The PDK used here is IHP SG13G2 with a modified .lib file: the timing, capacitance and power values were changed, while the .lef, .gds and wire RC files are unchanged. All results below are for the modified .lib, and differ from what the original PDK gives.

===== src/rtl/ldst_rsp_unit.sv =====
// Load/store responder: turns one execution-unit request at a time into a
// word-aligned dmem transaction and returns one extended-data or error response.
module ldst_rsp_unit #(
  parameter int ADDR_W  = 32,
  parameter int TIMEOUT = 255
) (
  input  logic              clk,
  input  logic              rst_n,
  input  logic              ldst_req_vld,
  output logic              ldst_req_rdy,
  input  logic              ldst_req_st,
  input  logic [1:0]        ldst_req_size,
  input  logic              ldst_req_sext,
  input  logic [ADDR_W-1:0] ldst_req_addr,
  input  logic [31:0]       ldst_req_wdata,
  output logic              ldst_rsp_vld,
  input  logic              ldst_rsp_rdy,
  output logic [31:0]       ldst_rsp_rdata,
  output logic              ldst_rsp_err,
  output logic              dmem_req_vld,
  input  logic              dmem_req_rdy,
  output logic              dmem_req_we,
  output logic [ADDR_W-1:0] dmem_req_addr,
  output logic [3:0]        dmem_req_wstrb,
  output logic [31:0]       dmem_req_wdata,
  input  logic              dmem_rsp_vld,
  input  logic [31:0]       dmem_rsp_rdata,
  input  logic              dmem_rsp_err
);

  typedef enum logic [1:0] {IDLE, MREQ, MWAIT, RSP} state_t;

  localparam int TMR_W = (TIMEOUT > 1) ? $clog2(TIMEOUT) : 1;
  localparam logic [TMR_W-1:0] TMO_LAST = TMR_W'((TIMEOUT > 0) ? TIMEOUT - 1 : 0);

  state_t            state_q, state_d;
  logic [TMR_W-1:0]  timer_q;
  logic              st_q, sext_q;
  logic [1:0]        size_q, off_q;
  logic [ADDR_W-1:0] addr_q;
  logic [3:0]        wstrb_q;
  logic [31:0]       wdata_q;
  logic [31:0]       rdata_q;
  logic              err_q;

  logic              accept, req_bad, tmo_hit;
  logic [3:0]        lane_mask;
  logic [31:0]       wdata_rep, lane, ld_ext;

  assign accept  = (state_q == IDLE) && ldst_req_vld;
  assign req_bad = (ldst_req_size == 2'd3) ||
                   ((ldst_req_size == 2'd1) && ldst_req_addr[0]) ||
                   ((ldst_req_size == 2'd2) && (ldst_req_addr[1:0] != 2'b00));
  assign tmo_hit = (TIMEOUT != 0) && (state_q == MWAIT) && (timer_q == TMO_LAST);

  // Lane mask doubles as the write strobe and the load lane select.
  always_comb begin
    // NOTE: every combinational output gets a default first so no path infers a latch.
    lane_mask = 4'b1111;
    wdata_rep = ldst_req_wdata;
    case (ldst_req_size)
      2'd0: begin
        lane_mask = 4'b0001 << ldst_req_addr[1:0];
        wdata_rep = {4{ldst_req_wdata[7:0]}};
      end
      2'd1: begin
        lane_mask = 4'b0011 << ldst_req_addr[1:0];
        wdata_rep = {2{ldst_req_wdata[15:0]}};
      end
      default: ;
    endcase
  end

  assign lane = dmem_rsp_rdata >> {off_q, 3'b000};

  always_comb begin
    ld_ext = lane;
    case (size_q)
      2'd0:    ld_ext = {{24{sext_q & lane[7]}}, lane[7:0]};
      2'd1:    ld_ext = {{16{sext_q & lane[15]}}, lane[15:0]};
      default: ;
    endcase
  end

  always_comb begin
    state_d = state_q;
    case (state_q)
      IDLE:    if (ldst_req_vld) state_d = req_bad ? RSP : MREQ;
      MREQ:    if (dmem_req_rdy) state_d = MWAIT;
      MWAIT:   if (dmem_rsp_vld || tmo_hit) state_d = RSP;
      RSP:     if (ldst_rsp_rdy) state_d = IDLE;
      default: state_d = IDLE;
    endcase
  end

  // NOTE: sequential state is written only with non-blocking assignments.
  always_ff @(posedge clk or negedge rst_n) begin
    if (!rst_n) state_q <= IDLE;
    else        state_q <= state_d;
  end

  always_ff @(posedge clk or negedge rst_n) begin
    if (!rst_n) begin
      timer_q <= '0;
    end else if ((state_q == MREQ) && dmem_req_rdy) begin
      timer_q <= '0;
    end else if (state_q == MWAIT) begin
      timer_q <= timer_q + TMR_W'(1);
    end
  end

  always_ff @(posedge clk or negedge rst_n) begin
    if (!rst_n) begin
      st_q    <= 1'b0;
      sext_q  <= 1'b0;
      size_q  <= 2'd0;
      off_q   <= 2'd0;
      addr_q  <= '0;
      wstrb_q <= 4'b0000;
      wdata_q <= 32'd0;
      rdata_q <= 32'd0;
      err_q   <= 1'b0;
    end else begin
      if (accept) begin
        st_q    <= ldst_req_st;
        sext_q  <= ldst_req_sext;
        size_q  <= ldst_req_size;
        off_q   <= ldst_req_addr[1:0];
        addr_q  <= {ldst_req_addr[ADDR_W-1:2], 2'b00};
        wstrb_q <= lane_mask;
        wdata_q <= wdata_rep;
        if (req_bad) begin
          rdata_q <= 32'd0;
          err_q   <= 1'b1;
        end
      end
      // A real response beats a timeout firing in the same cycle.
      if (state_q == MWAIT) begin
        if (dmem_rsp_vld) begin
          err_q   <= dmem_rsp_err;
          rdata_q <= (dmem_rsp_err || st_q) ? 32'd0 : ld_ext;
        end else if (tmo_hit) begin
          err_q   <= 1'b1;
          rdata_q <= 32'd0;
        end
      end
    end
  end

  assign ldst_req_rdy   = (state_q == IDLE);
  assign ldst_rsp_vld   = (state_q == RSP);
  assign ldst_rsp_rdata = rdata_q;
  assign ldst_rsp_err   = err_q;
  assign dmem_req_vld   = (state_q == MREQ);
  assign dmem_req_we    = st_q;
  assign dmem_req_addr  = addr_q;
  assign dmem_req_wstrb = wstrb_q;
  assign dmem_req_wdata = wdata_q;

endmodule


===== config.mk =====
export PLATFORM = ihp-sg13g2
export DESIGN_NAME = ldst_rsp_unit
export DESIGN_NICKNAME = d
export VERILOG_FILES = /design/src/rtl/ldst_rsp_unit.sv
export SDC_FILE = /design/constraint.sdc
export NUM_CORES = 1
export LEC_CHECK = 0
export ABC_AREA = 1
export BUFFER_PORTS_ARGS = -buffer_cell sg13g2_buf_1
export CAP_MARGIN = 20
export CORE_ASPECT_RATIO = 0.5
export CORE_UTILIZATION = 55
export DETAILED_ROUTE_END_ITERATION = 7
export HOLD_SLACK_MARGIN = 0.02
export LIB_FILES = /design/modified/sg13g2_stdcell_typ_1p20V_25C.lib
export PLACE_DENSITY = 0.92
export SLEW_MARGIN = 0
export SYNTH_ARGS = -nofsm -noshare
export SYNTH_HDL_FRONTEND = slang
export SYNTH_SLANG_ARGS = --single-unit

===== constraint.sdc =====
create_clock -name clk -period 1.6 [get_ports clk]
set_input_delay 0.32 -clock clk [delete_from_list [all_inputs] [get_ports clk]]
set_output_delay 0.32 -clock clk [all_outputs]
set_load 0.02 [all_outputs]

===== ihp-sg13g2_excerpts/config.mk =====
# Some lines of ihp-sg13g2/config.mk
# The design's config.mk overrides what is set with ?=.
export DONT_USE_CELLS += \
sg13g2_lgcp_1 \
sg13g2_sighold \
sg13g2_slgcp_1 \
sg13g2_dfrbp_2
export MIN_ROUTING_LAYER    ?= Metal2
export MAX_ROUTING_LAYER    ?= Metal5

===== ihp-sg13g2_excerpts/tech.lef =====
# Some lines of ihp-sg13g2/lef/sg13g2_tech.lef
LAYER Metal2
  TYPE ROUTING ;
  DIRECTION VERTICAL ;
  PITCH 0.48 ;
  WIDTH 0.20 ;
END Metal2
LAYER Metal3
  TYPE ROUTING ;
  DIRECTION HORIZONTAL ;
  PITCH 0.42 ;
  WIDTH 0.20 ;
END Metal3
LAYER Metal4
  TYPE ROUTING ;
  DIRECTION VERTICAL ;
  PITCH 0.48 ;
  WIDTH 0.20 ;
END Metal4
LAYER Metal5
  TYPE ROUTING ;
  DIRECTION HORIZONTAL ;
  PITCH 0.42 ;
  WIDTH 0.20 ;
END Metal5
# Some lines of ihp-sg13g2/lef/sg13g2_stdcell.lef
SITE CoreSite
  CLASS CORE ;
  SIZE 0.48 BY 3.78 ;
END CoreSite

===== ihp-sg13g2_excerpts/setRC.tcl =====
# Some lines of ihp-sg13g2/setRC.tcl
# kohm/um and pF/um, for estimates until the routed wires are extracted.
set_layer_rc -layer Metal2 -resistance 2.53519E-03 -capacitance 1.69121E-04
set_layer_rc -layer Metal3 -resistance 1.54329E-03 -capacitance 1.82832E-04
set_layer_rc -layer Metal4 -resistance 6.31424E-04 -capacitance 1.66454E-04
set_layer_rc -layer Metal5 -resistance 6.84051E-04 -capacitance 8.57431E-05
set_wire_rc -signal -resistance 2.07259E-03 -capacitance 1.73072E-04
set_wire_rc -clock -resistance 2.48603E-03 -capacitance 1.44812E-04

===== ihp-sg13g2_excerpts/modified/cells.lib =====
/* modified .lib: these are not the original PDK's values */
/* Excerpt of the modified library that the flow read. It holds, for a selection of cell families,
   the type with the most total area after synthesis of run 1. It also covers part of the worst
   setup path after synthesis of run 1. Some of that path's arcs have their delay table, with only
   the index points near the path's slews and loads. Further tables are examples, with their first
   few index points only. Other cells, attributes and tables are omitted. */
/* /design/modified/sg13g2_stdcell_typ_1p20V_25C.lib (modified) */
library (sg13g2_stdcell_typ_1p20V_25C) {
  delay_model : table_lookup;
  capacitive_load_unit (1,pf);
  leakage_power_unit : "1pW";
  time_unit : "1ns";
  voltage_unit : "1V";
  input_threshold_pct_fall : 50;
  input_threshold_pct_rise : 50;
  nom_voltage : 1.2;
  output_threshold_pct_fall : 50;
  output_threshold_pct_rise : 50;
  slew_lower_threshold_pct_fall : 20;
  slew_lower_threshold_pct_rise : 20;
  slew_upper_threshold_pct_fall : 80;
  slew_upper_threshold_pct_rise : 80;
  power_lut_template (POWER_7x7ds1) {
    variable_1 : input_transition_time;
    variable_2 : total_output_net_capacitance;
  }
  lu_table_template (TIMING_DELAY_7x7ds1) {
    variable_1 : input_net_transition;
    variable_2 : total_output_net_capacitance;
  }
  power_lut_template (passive_POWER_7x1ds1) {
    variable_1 : input_transition_time;
  }
  cell (sg13g2_a21oi_1) {
    area : 9.072;
    cell_leakage_power : 73.2653;
    pin (Y) {
      direction : "output";
      function : "!((A1*A2)+B1)";
      timing () {
        related_pin : "A1";
        timing_sense : negative_unate;
        timing_type : combinational;
        cell_rise (TIMING_DELAY_7x7ds1) {
          index_1 ("0.0186, 0.0966, 0.174");
          index_2 ("0.001, 0.0234, 0.039");
          values ( \
            "0.03659, 0.139388, 0.209614", \
            "0.0566653, 0.164706, 0.235263", \
            "0.0676545, 0.185993, 0.257447" \
          );
        }
      }
    }
    pin (A1) {
      direction : "input";
      capacitance : 0.00409893;
      rise_capacitance : 0.00406085;
      fall_capacitance : 0.00413701;
    }
    pin (A2) {
      direction : "input";
      capacitance : 0.00414731;
      rise_capacitance : 0.00421032;
      fall_capacitance : 0.0040843;
    }
    pin (B1) {
      direction : "input";
      capacitance : 0.00391447;
      rise_capacitance : 0.00401037;
      fall_capacitance : 0.00381859;
    }
  }
  cell (sg13g2_and2_1) {
    area : 9.072;
    cell_leakage_power : 90.8226;
    pin (X) {
      direction : "output";
      function : "(A*B)";
      timing () {
        related_pin : "A";
        timing_sense : positive_unate;
        timing_type : combinational;
        cell_rise (TIMING_DELAY_7x7ds1) {
          index_1 ("0.0186, 0.0966, 0.174");
          index_2 ("0.001, 0.0234");
          values ( \
            "0.0570158, 0.116171", \
            "0.084699, 0.144691", \
            "0.102865, 0.163568" \
          );
        }
      }
    }
    pin (A) {
      direction : "input";
      capacitance : 0.00348331;
      rise_capacitance : 0.00348579;
      fall_capacitance : 0.00348081;
    }
    pin (B) {
      direction : "input";
      capacitance : 0.00347448;
      rise_capacitance : 0.00354762;
      fall_capacitance : 0.00340135;
    }
  }
  cell (sg13g2_buf_1) {
    area : 7.2576;
    cell_leakage_power : 94.8726;
    pin (X) {
      direction : "output";
      function : "A";
    }
    pin (A) {
      direction : "input";
      capacitance : 0.0027387;
      rise_capacitance : 0.0027742;
      fall_capacitance : 0.0027032;
    }
  }
  cell (sg13g2_buf_2) {
    area : 9.072;
    pin (X) {
      direction : "output";
      function : "A";
      timing () {
        related_pin : "A";
        timing_sense : positive_unate;
        timing_type : combinational;
        cell_rise (TIMING_DELAY_7x7ds1) {
          index_1 ("0.0186, 0.0966");
          index_2 ("0.001, 0.0468, 0.078");
          values ( \
            "0.0358837, 0.0807693, 0.108779", \
            "0.0598454, 0.105423, 0.133402" \
          );
        }
      }
    }
    pin (A) {
      direction : "input";
      capacitance : 0.0031693;
      rise_capacitance : 0.00322223;
      fall_capacitance : 0.00311638;
    }
  }
  cell (sg13g2_dfrbpq_1) {
    area : 48.9888;
    cell_leakage_power : 449.254;
    pin (Q) {
      direction : "output";
      function : "IQ";
      timing () {
        related_pin : "CLK";
        timing_sense : non_unate;
        timing_type : rising_edge;
        cell_rise (TIMING_DELAY_7x7ds1) {
          index_1 ("0.0186, 0.0966, 0.174");
          index_2 ("0.001, 0.0234, 0.039");
          values ( \
            "0.14537, 0.206047, 0.246331", \
            "0.180311, 0.241523, 0.281915", \
            "0.204183, 0.265283, 0.305664" \
          );
        }
      }
    }
    pin (CLK) {
      direction : "input";
      capacitance : 0.00376676;
      rise_capacitance : 0.00403832;
      fall_capacitance : 0.00344995;
      internal_power () {
        rise_power (passive_POWER_7x1ds1) {
          index_1 ("0.0186, 0.0966, 0.174");
          values ( \
            "0.0129248, 0.0124728, 0.0125037" \
          );
        }
      }
    }
    pin (D) {
      direction : "input";
      capacitance : 0.00193068;
      rise_capacitance : 0.00191696;
      fall_capacitance : 0.00194442;
    }
    pin (RESET_B) {
      direction : "input";
      capacitance : 0.00691786;
      rise_capacitance : 0.00693136;
      fall_capacitance : 0.0069066;
    }
    ff (IQ,IQN) {
      clear : "RESET_B'";
      clocked_on : "CLK";
      next_state : "D";
    }
  }
  cell (sg13g2_inv_1) {
    area : 5.4432;
    cell_leakage_power : 49.7725;
    pin (Y) {
      direction : "output";
      function : "!(A)";
      timing () {
        related_pin : "A";
        timing_sense : negative_unate;
        timing_type : combinational;
        cell_fall (TIMING_DELAY_7x7ds1) {
          index_1 ("0.0186, 0.0966, 0.174");
          index_2 ("0.001, 0.0234, 0.039");
          values ( \
            "0.013521, 0.0490608, 0.0724934", \
            "0.0269853, 0.080138, 0.105728", \
            "0.0342766, 0.103289, 0.133397" \
          );
        }
      }
      internal_power () {
        related_pin : "A";
        rise_power (POWER_7x7ds1) {
          index_1 ("0.0186, 0.0966, 0.174");
          index_2 ("0.001, 0.0234, 0.039");
          values ( \
            "0.00118433, 0.00152297, 0.00151832", \
            "0.00118398, 0.00133446, 0.00139426", \
            "0.00132709, 0.00129102, 0.00132714" \
          );
        }
      }
    }
    pin (A) {
      direction : "input";
      capacitance : 0.00306817;
      rise_capacitance : 0.00312354;
      fall_capacitance : 0.00301281;
    }
  }
  cell (sg13g2_mux2_1) {
    area : 18.144;
    cell_leakage_power : 214.315;
    pin (X) {
      direction : "output";
      function : "(!S*A0)+(S*A1)";
      timing () {
        related_pin : "A0";
        timing_sense : positive_unate;
        timing_type : combinational;
        cell_rise (TIMING_DELAY_7x7ds1) {
          index_1 ("0.0186, 0.0966");
          index_2 ("0.001, 0.0234, 0.039");
          values ( \
            "0.0653205, 0.123709, 0.160411", \
            "0.0946831, 0.153347, 0.190128" \
          );
        }
      }
    }
    pin (A0) {
      direction : "input";
      capacitance : 0.00333666;
      rise_capacitance : 0.00338761;
      fall_capacitance : 0.0032857;
    }
    pin (A1) {
      direction : "input";
      capacitance : 0.00346153;
      rise_capacitance : 0.00351228;
      fall_capacitance : 0.00341078;
    }
    pin (S) {
      direction : "input";
      capacitance : 0.00606037;
      rise_capacitance : 0.00611591;
      fall_capacitance : 0.00600484;
    }
  }
  cell (sg13g2_nand2_1) {
    area : 7.2576;
    cell_leakage_power : 95.0574;
    pin (Y) {
      direction : "output";
      function : "!(A*B)";
      timing () {
        related_pin : "A";
        timing_sense : negative_unate;
        timing_type : combinational;
        cell_rise (TIMING_DELAY_7x7ds1) {
          index_1 ("0.0186, 0.0966");
          index_2 ("0.001, 0.0234");
          values ( \
            "0.0190831, 0.0729627", \
            "0.0367127, 0.108791" \
          );
        }
      }
    }
    pin (A) {
      direction : "input";
      capacitance : 0.00392486;
      rise_capacitance : 0.00398159;
      fall_capacitance : 0.00386814;
    }
    pin (B) {
      direction : "input";
      capacitance : 0.00405024;
      rise_capacitance : 0.0042106;
      fall_capacitance : 0.00388987;
    }
  }
  cell (sg13g2_nor2_1) {
    area : 7.2576;
    cell_leakage_power : 94.5328;
    pin (Y) {
      direction : "output";
      function : "!(A+B)";
      timing () {
        related_pin : "A";
        timing_sense : negative_unate;
        timing_type : combinational;
        cell_fall (TIMING_DELAY_7x7ds1) {
          index_1 ("0.0186, 0.0966");
          index_2 ("0.001, 0.0234, 0.039");
          values ( \
            "0.0148367, 0.0452291, 0.0656416", \
            "0.0303477, 0.0727157, 0.0946502" \
          );
        }
      }
      timing () {
        related_pin : "B";
        timing_sense : negative_unate;
        timing_type : combinational;
        cell_rise (TIMING_DELAY_7x7ds1) {
          index_1 ("0.0186, 0.0966");
          index_2 ("0.001, 0.0234");
          values ( \
            "0.0209118, 0.0990516", \
            "0.0344078, 0.119881" \
          );
        }
      }
      internal_power () {
        related_pin : "B";
        rise_power (POWER_7x7ds1) {
          index_1 ("0.0186, 0.0966");
          index_2 ("0.001, 0.0234");
          values ( \
            "0.00261938, 0.0031093", \
            "0.00252156, 0.00281228" \
          );
        }
      }
    }
    pin (A) {
      direction : "input";
      capacitance : 0.00422655;
      rise_capacitance : 0.00418693;
      fall_capacitance : 0.00426616;
    }
    pin (B) {
      direction : "input";
      capacitance : 0.00405749;
      rise_capacitance : 0.00415995;
      fall_capacitance : 0.00395502;
    }
  }
  cell (sg13g2_nor4_1) {
    area : 10.8864;
    pin (Y) {
      direction : "output";
      function : "!(A+B+C+D)";
      timing () {
        related_pin : "D";
        timing_sense : negative_unate;
        timing_type : combinational;
        cell_fall (TIMING_DELAY_7x7ds1) {
          index_1 ("0.0186, 0.0966");
          index_2 ("0.001, 0.0234, 0.039");
          values ( \
            "0.0150174, 0.0452731, 0.0657142", \
            "0.0301743, 0.0728845, 0.0949363" \
          );
        }
      }
    }
    pin (A) {
      direction : "input";
      capacitance : 0.00415158;
      rise_capacitance : 0.00410384;
      fall_capacitance : 0.00419932;
    }
    pin (B) {
      direction : "input";
      capacitance : 0.00417417;
      rise_capacitance : 0.00416148;
      fall_capacitance : 0.00418685;
    }
    pin (C) {
      direction : "input";
      capacitance : 0.00413154;
      rise_capacitance : 0.00415078;
      fall_capacitance : 0.00411229;
    }
    pin (D) {
      direction : "input";
      capacitance : 0.0039373;
      rise_capacitance : 0.004065;
      fall_capacitance : 0.00380961;
    }
  }
  cell (sg13g2_o21ai_1) {
    area : 9.072;
    cell_leakage_power : 111.443;
    pin (Y) {
      direction : "output";
      function : "!((A1+A2)*B1)";
      timing () {
        related_pin : "A1";
        timing_sense : negative_unate;
        timing_type : combinational;
        cell_rise (TIMING_DELAY_7x7ds1) {
          index_1 ("0.0186, 0.0966, 0.174");
          index_2 ("0.001, 0.0234");
          values ( \
            "0.0427786, 0.143121", \
            "0.0610229, 0.16386", \
            "0.0728858, 0.18161" \
          );
        }
      }
    }
    pin (A1) {
      direction : "input";
      capacitance : 0.00472017;
      rise_capacitance : 0.00484985;
      fall_capacitance : 0.00459049;
    }
    pin (A2) {
      direction : "input";
      capacitance : 0.00467684;
      rise_capacitance : 0.00493856;
      fall_capacitance : 0.00441512;
    }
    pin (B1) {
      direction : "input";
      capacitance : 0.00449348;
      rise_capacitance : 0.00461947;
      fall_capacitance : 0.0043675;
    }
  }
  cell (sg13g2_tielo) {
    area : 7.2576;
    cell_leakage_power : 45.6999;
    pin (L_LO) {
      direction : "output";
      function : "0";
    }
  }
  cell (sg13g2_xnor2_1) {
    area : 14.5152;
    cell_leakage_power : 177.238;
    pin (Y) {
      direction : "output";
      function : "!(A^B)";
      timing () {
        related_pin : "A";
        timing_sense : non_unate;
        timing_type : combinational;
        cell_rise (TIMING_DELAY_7x7ds1) {
          index_1 ("0.0186, 0.0966, 0.174");
          index_2 ("0.001, 0.0234, 0.039");
          values ( \
            "0.0369893, 0.126762, 0.187916", \
            "0.0557177, 0.148636, 0.210038", \
            "0.0673521, 0.16753, 0.229461" \
          );
        }
      }
    }
    pin (A) {
      direction : "input";
      capacitance : 0.00562179;
      rise_capacitance : 0.00565498;
      fall_capacitance : 0.0055886;
    }
    pin (B) {
      direction : "input";
      capacitance : 0.00508831;
      rise_capacitance : 0.00510961;
      fall_capacitance : 0.00506701;
    }
  }
}

# results with the modified .lib
**After elaboration in Yosys (flattened, before gate mapping)**

Cells that the tools add are included.
W data, S select, Z words.

- Register bits after elaboration: 115
- Bits of input ports: 107
- Logic and storage cells: 66

- Multiplexer cells: 22
- Equality and inequality tests: 12
- Reduce and logical (&&, ||, !) cells: 15
- Add/subtract/negate cells: 1
- Bitwise gates (word level): 2
- Shifts and indexed selects: 3

Operator list:

| operator | count |
|---|---|
| $mux W32 | 6 |
| $pmux W32 S2 | 2 |
| $shr A32 B5 Y32 | 1 |
| $mux W8 | 2 |
| $mux W2 | 5 |
| $add A8 B1 Y8 const B | 1 |
| $eq A2 B2 Y1 const B | 4 |
| $eq A8 B8 Y1 const B | 1 |
| $pmux W2 S4 | 1 |
| $pmux W4 S2 | 1 |
| $eq A2 B1 Y1 const B | 3 |
| $logic_not A2 Y1 | 3 |
| $ne A2 B1 Y1 const B | 3 |
| $logic_and A1 B1 Y1 | 5 |
| $mux W1 | 5 |
| $logic_or A1 B1 Y1 | 4 |
| $reduce_and A4 Y1 | 1 |
| $reduce_bool A2 Y1 | 2 |
| $shl A1 B2 Y4 const A | 1 |
| $shl A2 B2 Y4 const A | 1 |
| $and A1 B1 Y1 | 2 |
| $ne A2 B2 Y1 const B | 1 |

**Logic depth before layout (Yosys ltp)**

Gate-level depths: netlist of run 1.

- Depth after elaboration: 9
- Gate-level depth with buffers: 10
- Mapped depth without buffers: 9

**Worst setup path before layout of run 1**

No wires, ideal clock.

- Kind: input port to flip-flop
- Start: in ldst_req_size[0]
- End: reg rdata_q[16], in the netlist ldst_rsp_rdata[16]
- Slack: 0.679 ns
- Data arrival time: 0.815 ns
- Setup time: 0.106 ns
- Stages on the path: 10
- Buffers on the path: 1
- Path through: inv_1 > nor2_2 > inv_1 > nor2_1 > nor2_1 > nor2_2 > buf_2 > nor4_1 > nor2_1 > inv_1

- Word-level cells in the longest chain between the ends: 9
- Elaborated cells on any way between the ends: 12
- Classes of those cells: eq/ne: 3; mux: 5; reduce/logical: 4

Ends and longest elaborated chain:

| item | RTL line | RTL |
|---|---|---|
| from (decl) | 12 | `input logic [1:0] ldst_req_size,` |
| $eq A2 B1 Y1 | 52 | `((ldst_req_size == 2'd1) && ldst_req_addr[0]) \|\|` |
| $logic_and A1 B1 Y1 | 52 |  |
| $logic_or A1 B1 Y1 | 51 | `assign req_bad = (ldst_req_size == 2'd3) \|\|` |
| $logic_or A1 B1 Y1 (*) | 52 |  |
| $mux W32 (*) | 132 | `if (req_bad) begin` |
| $mux W32 (*) | 124 | `if (accept) begin` |
| $mux W32 | 142 | `end else if (tmo_hit) begin` |
| $mux W32 | 139 | `if (dmem_rsp_vld) begin` |
| $mux W32 (*) | 138 | `if (state_q == MWAIT) begin` |
| to (signal assigned) | 141 | `rdata_q <= (dmem_rsp_err \|\| st_q) ? 32'd0 : ld_ext;` |
| to (decl) | 43 | `logic [31:0] rdata_q;` |

Mark *: on every way between the ends. The rest lies on a longest branch, timed or not.
A chain may end at the register's enable or synchronous reset.

**Worst setup path in the final report of run 1**

- Start: reg state_q[1]
- End: reg rdata_q[10], in the netlist ldst_rsp_rdata[10]

- Word-level cells in the longest chain between the ends: 6
- Elaborated cells on any way between the ends: 8
- Classes of those cells: eq/ne: 1; mux: 4; reduce/logical: 3

Ends and longest elaborated chain:

| item | RTL line | RTL |
|---|---|---|
| from (decl) | 36 | `state_t state_q, state_d;` |
| from (signal assigned) | 99 | `else state_q <= state_d;` |
| $logic_not A2 Y1 | 50 | `assign accept = (state_q == IDLE) && ldst_req_vld;` |
| $logic_and A1 B1 Y1 | 50 |  |
| $mux W32 | 124 |  |
| $mux W32 | 142 |  |
| $mux W32 | 139 |  |
| $mux W32 (*) | 138 |  |

Marks and branches as above.

**The excerpt's cells in the synthesized netlist of run 1**

Instances and area:

| library cell | count | area of all instances (um^2) |
|---|---|---|
| dfrbpq_1 | 115 | 5,633.7 |
| nor2_1 | 122 | 885.4 |
| inv_1 | 146 | 794.7 |
| mux2_1 | 35 | 635.0 |
| a21oi_1 | 50 | 453.6 |
| nor4_1 | 34 | 370.1 |
| o21ai_1 | 22 | 199.6 |
| buf_1 | 26 | 188.7 |
| nand2_1 | 17 | 123.4 |
| buf_2 | 12 | 108.9 |
| xnor2_1 | 1 | 14.5 |
| and2_1 | 1 | 9.1 |
| tielo | 1 | 7.3 |
| types not in the excerpt (14) | 148 | 1,463.7 |
| all cells | 730 | 10,887.6 |

**Worst setup path after synthesis of run 1, arc by arc**

No wires, ideal clock.

- Kind: input port to flip-flop
- Arrival at the input port: 0.3200 ns

Arcs:

| library cell | arc | edges | input transition (ns) | fanout | load (pF) | arc delay (ns) |
|---|---|---|---|---|---|---|
| inv_1 | A->Y | rise->fall | 0.0000 | 4 | 0.0198 | 0.0366 |
| nor2_2 | B->Y | fall->rise | 0.0416 | 6 | 0.0248 | 0.0670 |
| inv_1 | A->Y | rise->fall | 0.0711 | 6 | 0.0239 | 0.0708 |
| nor2_1 | B->Y | fall->rise | 0.0584 | 2 | 0.0084 | 0.0546 |
| nor2_1 | A->Y | rise->fall | 0.0545 | 2 | 0.0117 | 0.0392 |
| nor2_2 | B->Y | fall->rise | 0.0310 | 6 | 0.0219 | 0.0589 |
| buf_2 | A->X | rise->rise | 0.0642 | 10 | 0.0406 | 0.0891 |
| nor4_1 | D->Y | rise->fall | 0.0593 | 1 | 0.0043 | 0.0283 |
| nor2_1 | A->Y | fall->rise | 0.0289 | 1 | 0.0031 | 0.0340 |
| inv_1 | A->Y | rise->fall | 0.0268 | 1 | 0.0019 | 0.0165 |

- Data arrival time: 0.8150 ns
- Data required time: 1.4939 ns
- Slack: 0.6789 ns

# results with the modified .lib
==> flow_summary.json, run 1 <==
{
  "status": "finished with violations",
  "violations": "fanout limit",
  "cap_violations": 0,
  "drtIter0Drc": 858,
  "peakVddDrop_uv": 26700,
  "synthCells": 730,
  "min-delay-start": "ldst_req_addr[26]",
  "skew_ns": 0.00490,
  "tap-cell-count": 0,
  "clkPwrFrac": 0.241,
  "antenna_found_initial": 0,
  "yosys_warnings": 1,
  "hold_viol_final": 0,
  "routed_via_density": 6.17,
  "relSlewSlack": 0.916,
  "slew_violations": 0,
  "grt_setup_unrepaired": "false",
  "gr-usage-all-layers": 0.123,
  "period_needed_ns": 1.20,
  "syn_avg_cell_area_sq_um": 14.9,
  "drive_above_1_share": 0.0738,
  "hold_depth": 2,
  "grt_max_degree": 17,
  "min_path_type": "primary input to flip-flop",
  "cts-root-buf": "buf_8",
  "reg2reg_to": "ldst_rsp_rdata[10]$_DFF_PN0_",
  "drc": 0,
  "fin_setup_tns_ns": 0,
  "setup_viol": 0,
  "clkSlewWorstSetupHoldPaths_ns": 0.02,
  "worstMarginPinSlew_ns": 0.210,
  "numCtsBuffers": 49,
  "min_period_over_period": 0.753,
  "hold_end": "dmem_req_addr[26]$_DFFE_PN0P_",
  "ant_nets": 0,
  "wl_metal3_microns": 9870,
  "pwr_density_cell_mw_per_mm2": 1050,
  "io_pins": 212,
  "grt_pass1_wl_microns": 44800,
  "required_ns": 1.73,
  "hpwl_microns": 21200,
  "ctsHoldBuffers": 0,
  "p_sw_frac": 0.325,
  "die-height_microns": 134,
  "synthToLayoutAreaGrowth_pct": 32.2,
  "power_mw": 15.1,
  "cts_resized": 0,
  "wl_microns": 29300,
  "critPathMaxFanout": 8,
  "tritoncts": "built",
  "port-buffer-count": 209,
  "fmax_ghz": 0.830,
  "synth.distinct_cells": 27,
  "clk_path_buf_depth": 3,
  "r2r_cells": 9,
  "grt_pass1_vias": 6206,
  "setup_slack_ns": 0.396,
  "startpoint_type": "flip-flop",
  "seq_area_frac_synth": 0.517,
  "start_util": 0.580,
  "p_int_mw": 10.2,
  "grt_overflow_total": 0,
  "p_leak_nw": 334,
  "cp.arrival_ns": 1.33,
  "comb_power_share": 0.285,
  "yosys_register_bits": 115,
  "crit_type": "flip-flop to flip-flop",
  "num_vias": 6443,
  "wl_metal4_microns": 3170,
  "cts.sinks": 115,
  "wl_per_cell_microns": 28.1,
  "clock_latency_ns": 0.23,
  "seqPwrFrac": 0.474,
  "h-tree-depth": 5,
  "die_x_microns": 234,
  "switchingPower_mw": 4.89,
  "layout.nets": 1140,
  "coreArea_sq_mm": 0.0188,
  "r2r-start": "state_q[1]$_DFFE_PN0P_",
  "insertedDiodeCount": 0,
  "globalplace.congestion": 0.537,
  "end_kind": "flip-flop",
  "cts_post_setup_buffers_inserted": 0,
  "die-area_sq_mm": 0.0315,
  "rows": 25,
  "first_pass_iters": 5,
  "wl_metal2_microns": 16200,
  "drv_fanout": 1,
  "synthesis.area_sq_mm": 0.0109,
  "dp_slack_ns": 0.362,
  "reg2reg_slack_ns": 0.40
}
[layout by cell type (no fill, tap or decap), drive strengths merged]
cell    count
a221oi     10
tielo       2
xor2        1
nor2      127
a21o        1
nand2b      1
inv       148
mux2       35
a22oi      15
nand2      18
and2        1
nor2b      50
buf       352
xnor2       1
nor4       34
nand3       3
a21oi      50
o21ai      22
dfrbpq    115
nor3       58
[metrics by stage]
stage | hold slack (ns) | cells | instance area, sq um | utilization
floorplan | 0.240 | 731 | 10900 | -
global placement | 0.246 | 982 | 12700 | 0.676
detailed placement | 0.250 | 982 | 12700 | 0.676
CTS | 0.223 | 1044 | 14400 | 0.766
global route | 0.221 | 1044 | 14400 | 0.766
finish | 0.238 | 1044 | 14400 | 0.766
[synthesized netlist by cell type, drive strengths merged]
| library cell | instances | area (sq um) |
|---|---|---|
| xor2 | 1 | 14.5 |
| xnor2 | 1 | 14.5 |
| dfrbpq | 115 | 5630 |
| nor4 | 34 | 370 |
| inv | 148 | 813 |
| nand2b | 1 | 9.07 |
| mux2 | 35 | 635 |
| nor2 | 127 | 940 |
| o21ai | 22 | 200 |
| a21o | 1 | 12.7 |
| nor3 | 58 | 541 |
| a221oi | 10 | 145 |
| a22oi | 15 | 163 |
| nand3 | 3 | 27.2 |
| and2 | 1 | 9.07 |
| tielo | 1 | 7.26 |
| buf | 39 | 312 |
| nor2b | 50 | 454 |
| a21oi | 50 | 454 |
| nand2 | 18 | 134 |
[worst max path at each step]
stage                                start                              to  slack (ns)  depth (start not counted)
finish              state_q[1]$_DFFE_PN0P_    ldst_rsp_rdata[10]$_DFF_PN0_        0.40                          9
global route        state_q[1]$_DFFE_PN0P_     ldst_rsp_rdata[7]$_DFF_PN0_        0.34                          9
CTS                 state_q[1]$_DFFE_PN0P_  dmem_req_wdata[16]$_DFFE_PN0P_        0.42                          8
detailed placement        ldst_req_size[0]    ldst_rsp_rdata[14]$_DFF_PN0_        0.36                         12
global placement          ldst_req_size[0]    ldst_rsp_rdata[24]$_DFF_PN0_        0.42                         12
floorplan                 ldst_req_size[0]    ldst_rsp_rdata[16]$_DFF_PN0_        0.68                         10
[worst max-delay path, cell delays in order, from the launching register on]
cell and delay [ns]:
dfrbpq_1 0.23, inv_2 0.07, nor2_2 0.12, nand2_1 0.10, nor3_2 0.17, buf_1 0.13
buf_1 0.14, nor4_1 0.06, nor2_1 0.06, inv_1 0.03
[area by class of cell]
cell class,instances,area [sq um]
fill,728,4390
tie,2,14.5
inverter,148,813
clock buffer,62,1690
multi-input combinational,427,4120
timing repair buffer,290,2110
sequential,115,5630
[routing by layer]
metal	part of all wire	up-vias	GRT usage
Metal5	0.0028	-	0
Metal4	0.11	10	0.0175
Metal3	0.34	458	0.148
Metal2	0.55	2919	0.356
Metal1	-	3056	-
[power groups by stage]
stage                     sequential (mW)  combinational (mW)  clock, mW
final                                7.15                4.29       3.63
after global routing                 7.23                4.66       3.79
after CTS                            7.14                4.27       3.63
after detailed placement             7.12                4.12          0
after global placement               7.08                3.98          0
after floorplan                      7.62                2.27          0
[state kept, by name (all words and copies together), names as in the netlist]
name	flops
dmem_req_we	1
off_q	2
ldst_rsp_err	1
state_q	2
dmem_req_wstrb	4
dmem_req_wdata	32
ldst_rsp_rdata	32
size_q	2
timer_q	8
dmem_req_addr	30
sext_q	1
[cells by family (layout without fill, tap and decap cells)]
family / count (synthesis) / after routing / synth area share
and+or+nand+nor: 292 / 292 / 0.228
buffers and inverters: 187 / 500 / 0.103
DFF: 115 / 115 / 0.517
AOI/OAI and AO/OA: 98 / 98 / 0.0894
muxes: 35 / 35 / 0.0583
xor gates and xnor gates: 2 / 2 / 0.00267
other: 1 / 2 / 0.000667
Power figures use the tool's default switching activity.
==> run 2, diff against run 1 <==
--- a/config.mk
+++ b/config.mk
@@ -9,11 +9,11 @@
 export BUFFER_PORTS_ARGS = -buffer_cell sg13g2_buf_1
 export CAP_MARGIN = 20
 export CORE_ASPECT_RATIO = 0.5
-export CORE_UTILIZATION = 55
+export CORE_UTILIZATION = 47
 export DETAILED_ROUTE_END_ITERATION = 7
 export HOLD_SLACK_MARGIN = 0.02
 export LIB_FILES = /design/modified/sg13g2_stdcell_typ_1p20V_25C.lib
-export PLACE_DENSITY = 0.92
+export PLACE_DENSITY = 0.84
 export SLEW_MARGIN = 0
 export SYNTH_ARGS = -nofsm -noshare
 export SYNTH_HDL_FRONTEND = slang
==> constraint.sdc (replaced) <==
create_clock -name clk -period 1.1 [get_ports clk]
set_input_delay 0.22 -clock clk [delete_from_list [all_inputs] [get_ports clk]]
set_output_delay 0.22 -clock clk [all_outputs]
set_load 0.02 [all_outputs]
# results with the modified .lib
==> run 2 against run 1 <==
Effect of this change:
- the flow still finishes with violations (fanout limit)
- power is 44% higher
- global-route usage shrank 2.2 points
- worst setup slack lost 0.34 ns
- clock skew about the same
- highest routed layer unchanged
==> flow_summary.json, run 2 (same netlist as run 1, synthesis figures left out) <==
{
  "h-tree-depth": 5,
  "reg2reg_slack_ns": 0.06,
  "startpoint_type": "flip-flop",
  "period_needed_ns": 1.04,
  "dp_slack_ns": 0.0696,
  "drc": 0,
  "critPathMaxFanout": 8,
  "hpwl_microns": 21500,
  "tritoncts": "built",
  "tap-cell-count": 0,
  "setup_viol": 0,
  "port-buffer-count": 209,
  "min_path_type": "primary input to flip-flop",
  "clkSlewWorstSetupHoldPaths_ns": 0.02,
  "io_pins": 212,
  "wl_per_cell_microns": 25.4,
  "hold_viol_final": 0,
  "fmax_ghz": 0.962,
  "finalCoreUtilization": 0.641,
  "cts.sinks": 115,
  "clock_latency_ns": 0.24,
  "cp.arrival_ns": 1.15,
  "drv_fanout": 1,
  "die_x_microns": 250,
  "synthToLayoutAreaGrowth_pct": 33.8,
  "status": "finished with violations",
  "routed_via_density": 5.75,
  "num-fill-cells": 1119,
  "num_vias": 6082,
  "grt_max_degree": 17,
  "grt_setup_unrepaired": "false",
  "worstMarginPinSlew_ns": 0.245,
  "rows": 28,
  "wl_microns": 26900,
  "power_mw": 21.7,
  "antenna_found_initial": 0,
  "dpl.cell_count": 995,
  "layout.nets": 1154,
  "cap_violations": 0,
  "crit_type": "flip-flop to flip-flop",
  "first_pass_iters": 5,
  "instances_no_fill": 1058,
  "cts-root-buf": "buf_8",
  "die-height_microns": 143,
  "peakVddDrop_uv": 28500,
  "grt_pass1_vias": 6016,
  "ctsHoldBuffers": 0,
  "min_period_over_period": 0.945,
  "final_common_cell": "buf_1",
  "ant_nets": 0,
  "clk_path_buf_depth": 3,
  "end_kind": "flip-flop",
  "pwr_density_cell_mw_per_mm2": 1490,
  "globalplace.congestion": 0.518,
  "slew_violations": 0,
  "numCtsBuffers": 49,
  "drive_above_1_share": 0.0794,
  "drtIter0Drc": 513,
  "ff_latch_area_sq_mm": 0.00563,
  "required_ns": 1.21,
  "multiInputGateArea_sq_mm": 0.00412,
  "coreArea_sq_mm": 0.0227,
  "fin_setup_tns_ns": 0,
  "grt_pass1_wl_microns": 41800,
  "layout_common_cells": "buf_1 (292), inv_1 (146), nor2_1 (122), dfrbpq_1 (115), nor3_1 (56)",
  "relSlewSlack": 0.902,
  "p_leak_nw": 507,
  "die-area_sq_mm": 0.0357,
  "start_util": 0.479,
  "violations": "fanout limit",
  "skew_ns": 0.00526,
  "grt_overflow_total": 0,
  "insertedDiodeCount": 0,
  "setup_slack_ns": 0.0601,
  "gr-usage-all-layers": 0.101
}
==> run 2: metal layers <==
layer / part of all wire / global-route usage / vias to the layer above / wire, microns
Metal1: - / - / 3092 / -
Metal2: 0.59 / 0.293 / 2755 / 15800
Metal3: 0.36 / 0.129 / 233 / 9570
Metal4: 0.057 / 0.00568 / 2 / 1530
Metal5: 0.000037 / 0 / - / 1
==> run 2: final timing paths <==
check                                                from                        endpoint  depth (start not counted)
setup reg to reg                   state_q[1]$_DFFE_PN0P_  dmem_req_wdata[10]$_DFFE_PN0P_                          7
min in group asynchronous                           rst_n            off_q[0]$_DFFE_PN0P_                          3
hold reg to reg            dmem_req_wdata[15]$_DFFE_PN0P_  dmem_req_wdata[15]$_DFFE_PN0P_                          2
setup / recovery                   state_q[1]$_DFFE_PN0P_  dmem_req_wdata[10]$_DFFE_PN0P_                          7
max in group asynchronous                           rst_n     ldst_rsp_rdata[1]$_DFF_PN0_                          3
hold / removal                          ldst_req_wdata[6]   dmem_req_wdata[6]$_DFFE_PN0P_                          3
==> run 2: what timing repair did <==
action | in CTS | in global routing
endpoints found under the setup margin | 0 | 15
resized for setup | 0 | 1
endpoints found under the hold margin | 0 | 0
setup buffers | 0 | 1
==> run 2: critical path, stage by stage, from the launching register on <==
cell and delay, ns:
dfrbpq_1 0.22, nor2_1 0.12, nand2_1 0.10, buf_4 0.09, buf_1 0.07, buf_1 0.12
buf_1 0.10, a21oi_1 0.09
==> run 2: final cells by class <==
class / count / share of cell area
Clock buffer: 62 / 0.116
Inverter: 148 / 0.0558
Multi-Input combinational cell: 427 / 0.283
Sequential cell: 115 / 0.387
Tie cell: 2 / 0.000996
Timing Repair Buffer: 304 / 0.157
==> run 2: power by group <==
group          switching [mW]  total [mW]  internal, mW
sequential              0.788        10.4          9.57
clock                    2.05        5.26          3.21
combinational            3.99        6.04          2.05
total                    6.83        21.7          14.8
==> run 2: metrics by stage <==
| stage | area, sq um | hold slack (ns) |
|---|---|---|
| 2_1_floorplan | 10900 | 0.240 |
| 3_3_place_gp | 12800 | 0.245 |
| 3_5_place_dp | 12800 | 0.251 |
| 4_1_cts | 14500 | 0.111 |
| 5_1_grt | 14600 | 0.122 |
| 6_report | 14600 | 0.131 |
==> run 3, diff against run 2 <==
--- a/config.mk
+++ b/config.mk
@@ -6,6 +6,7 @@
 export NUM_CORES = 1
 export LEC_CHECK = 0
 export ABC_AREA = 1
+export ABC_CLOCK_PERIOD_IN_PS = 1100
 export BUFFER_PORTS_ARGS = -buffer_cell sg13g2_buf_1
 export CAP_MARGIN = 20
 export CORE_ASPECT_RATIO = 0.5
@@ -14,6 +15,7 @@
 export HOLD_SLACK_MARGIN = 0.02
 export LIB_FILES = /design/modified/sg13g2_stdcell_typ_1p20V_25C.lib
 export PLACE_DENSITY = 0.84
+export SETUP_SLACK_MARGIN = 0.5
 export SLEW_MARGIN = 0
 export SYNTH_ARGS = -nofsm -noshare
 export SYNTH_HDL_FRONTEND = slang
# results with the modified .lib
==> run 3 against run 2 <==
Effect of this change:
- the run still ends with fanout limit unresolved
- sequential power increased by 9%
- critical path depth increased by 1
- design area increased by 44%
- global-route usage increased by 5.4 points
- power increased by 37%
- sequential cell count unchanged
- routed wire length increased by 110%
- sequential share of layout area decreased by 11 points
- worst hold slack improved by 0.0017 ns
- non-clock buffer count increased by 218
- critical endpoint is now dmem_req_addr[10]$_DFFE_PN0P_
- clock skew increased by 0.0042 ns
==> flow_summary.json, run 3 (same netlist as run 1, synthesis figures left out) <==
{
  "synthToLayoutAreaGrowth_pct": 92.4,
  "tap-cell-count": 0,
  "ant_nets": 0,
  "grt_max_degree": 17,
  "top_usage_layer": "Metal2",
  "instances_no_fill": 1276,
  "peakVddDrop_uv": 19800,
  "slew_violations": 0,
  "min_path_type": "primary input to flip-flop",
  "gr-usage-all-layers": 0.156,
  "globalplace.congestion": 0.521,
  "relSlewSlack": 0.911,
  "clk_path_buf_depth": 3,
  "coreArea_sq_mm": 0.0227,
  "num_vias": 9274,
  "startpoint_type": "flip-flop",
  "rows": 28,
  "dpl_cell_area_sq_mm": 0.0131,
  "tritoncts": "built",
  "critPathMaxFanout": 8,
  "grt_pass1_wl_microns": 61900,
  "drv_fanout": 1,
  "layout.nets": 1372,
  "io_pins": 212,
  "crit_type": "flip-flop to flip-flop",
  "pwr_density_cell_mw_per_mm2": 1420,
  "numCtsBuffers": 49,
  "globalRoutemetal3Util": 0.183,
  "setup_slack_ns": 0.151,
  "wl_microns": 56100,
  "finalCoreUtilization": 0.922,
  "worstMarginPinSlew_ns": 0.222,
  "drtIter0Drc": 1415,
  "multiInputGateArea_sq_mm": 0.00509,
  "dp_slack_ns": 0.0740,
  "violations": "fanout limit",
  "start_util": 0.479,
  "wl_per_cell_microns": 43.9,
  "fin_setup_tns_ns": 0,
  "clkSlewWorstSetupHoldPaths_ns": 0.02,
  "power_mw": 29.7,
  "end_kind": "flip-flop",
  "drive_above_1_share": 0.458,
  "final_common_cell": "buf_1",
  "grtUsagemetal4": 0.0518,
  "grt_pass1_vias": 7777,
  "port-buffer-count": 209,
  "grtUsagemetal2": 0.426,
  "required_ns": 1.21,
  "die-area_sq_mm": 0.0357,
  "antenna_found_initial": 0,
  "h-tree-depth": 5,
  "clock_latency_ns": 0.25,
  "whs_ns": 0.133,
  "drc": 0,
  "num-fill-cells": 305,
  "hpwl_microns": 21800,
  "cap_violations": 0,
  "setup_viol": 0,
  "ctsHoldBuffers": 0,
  "layout_common_cells": "buf_1 (291), buf_8 (172), inv_1 (124), dfrbpq_2 (97), nor2_1 (81)",
  "hold_viol_final": 0,
  "status": "finished with violations",
  "insertedDiodeCount": 0,
  "cts.sinks": 115,
  "die-height_microns": 143,
  "p_leak_nw": 394,
  "period_needed_ns": 0.949,
  "skew_ns": 0.00948,
  "die_x_microns": 250,
  "fmax_ghz": 1.05,
  "routed_via_density": 7.27,
  "dpl.cell_count": 993,
  "grt_setup_unrepaired": "true",
  "first_pass_iters": 5,
  "cp.arrival_ns": 1.06,
  "min_period_over_period": 0.863,
  "ff_latch_area_sq_mm": 0.00581,
  "grt_overflow_total": 0,
  "fin_area_sq_mm": 0.0209,
  "cts-root-buf": "buf_8"
}
[run 3: path summary, 6_finish.rpt]
check                      depth (start not counted)                       endpoint                   start  slack [ns]
hold reg to reg                                    2         timer_q[6]$_DFFE_PN0P_  timer_q[6]$_DFFE_PN0P_        0.28
hold / removal                                     2  dmem_req_addr[25]$_DFFE_PN0P_       ldst_req_addr[25]        0.13
setup / recovery                                   8  dmem_req_addr[10]$_DFFE_PN0P_  state_q[0]$_DFFE_PN0P_        0.15
setup reg to reg                                   8  dmem_req_addr[10]$_DFFE_PN0P_  state_q[0]$_DFFE_PN0P_        0.15
min in group asynchronous                          1   ldst_rsp_rdata[26]$_DFF_PN0_                   rst_n        0.28
max in group asynchronous                          4         timer_q[6]$_DFFE_PN0P_                   rst_n        0.55
[run 3: layout make-up]
type / count / area share
tie cells: 2 / 0.000693
clock buffers: 62 / 0.0808
inverters: 148 / 0.0434
multi-input cells: 427 / 0.243
flip-flops and latches: 115 / 0.277
repair buffers: 522 / 0.355
[run 3: critical path, stage by stage (launching register included)]
cell      delay (ns)
dfrbpq_2        0.21
nor2_2          0.07
nand2_2         0.08
buf_2           0.07
buf_8           0.05
buf_16          0.06
buf_8           0.05
buf_8           0.05
mux2_1          0.18
[run 3: repair_timing]
item,4_1_cts,5_1_grt
cloned,0,0
setup endpoints to repair,218,218
gates resized for setup,424,244
setup buffers,130,91
pin swaps,49,44
[run 3: routing by layer]
layer	routed length, microns	vias to the layer above
Metal1	-	3521
Metal2	25100	4457
Metal3	19800	1200
Metal4	10700	96
Metal5	432	-
[run 3: where the power goes]
| part | switching (mW) | internal [mW] | total [mW] |
|---|---|---|---|
| Combinational | 7.16 | 5.56 | 12.7 |
| Sequential | 1.39 | 9.93 | 11.3 |
| Clock | 2.47 | 3.22 | 5.69 |
| Total | 11.0 | 18.7 | 29.7 |
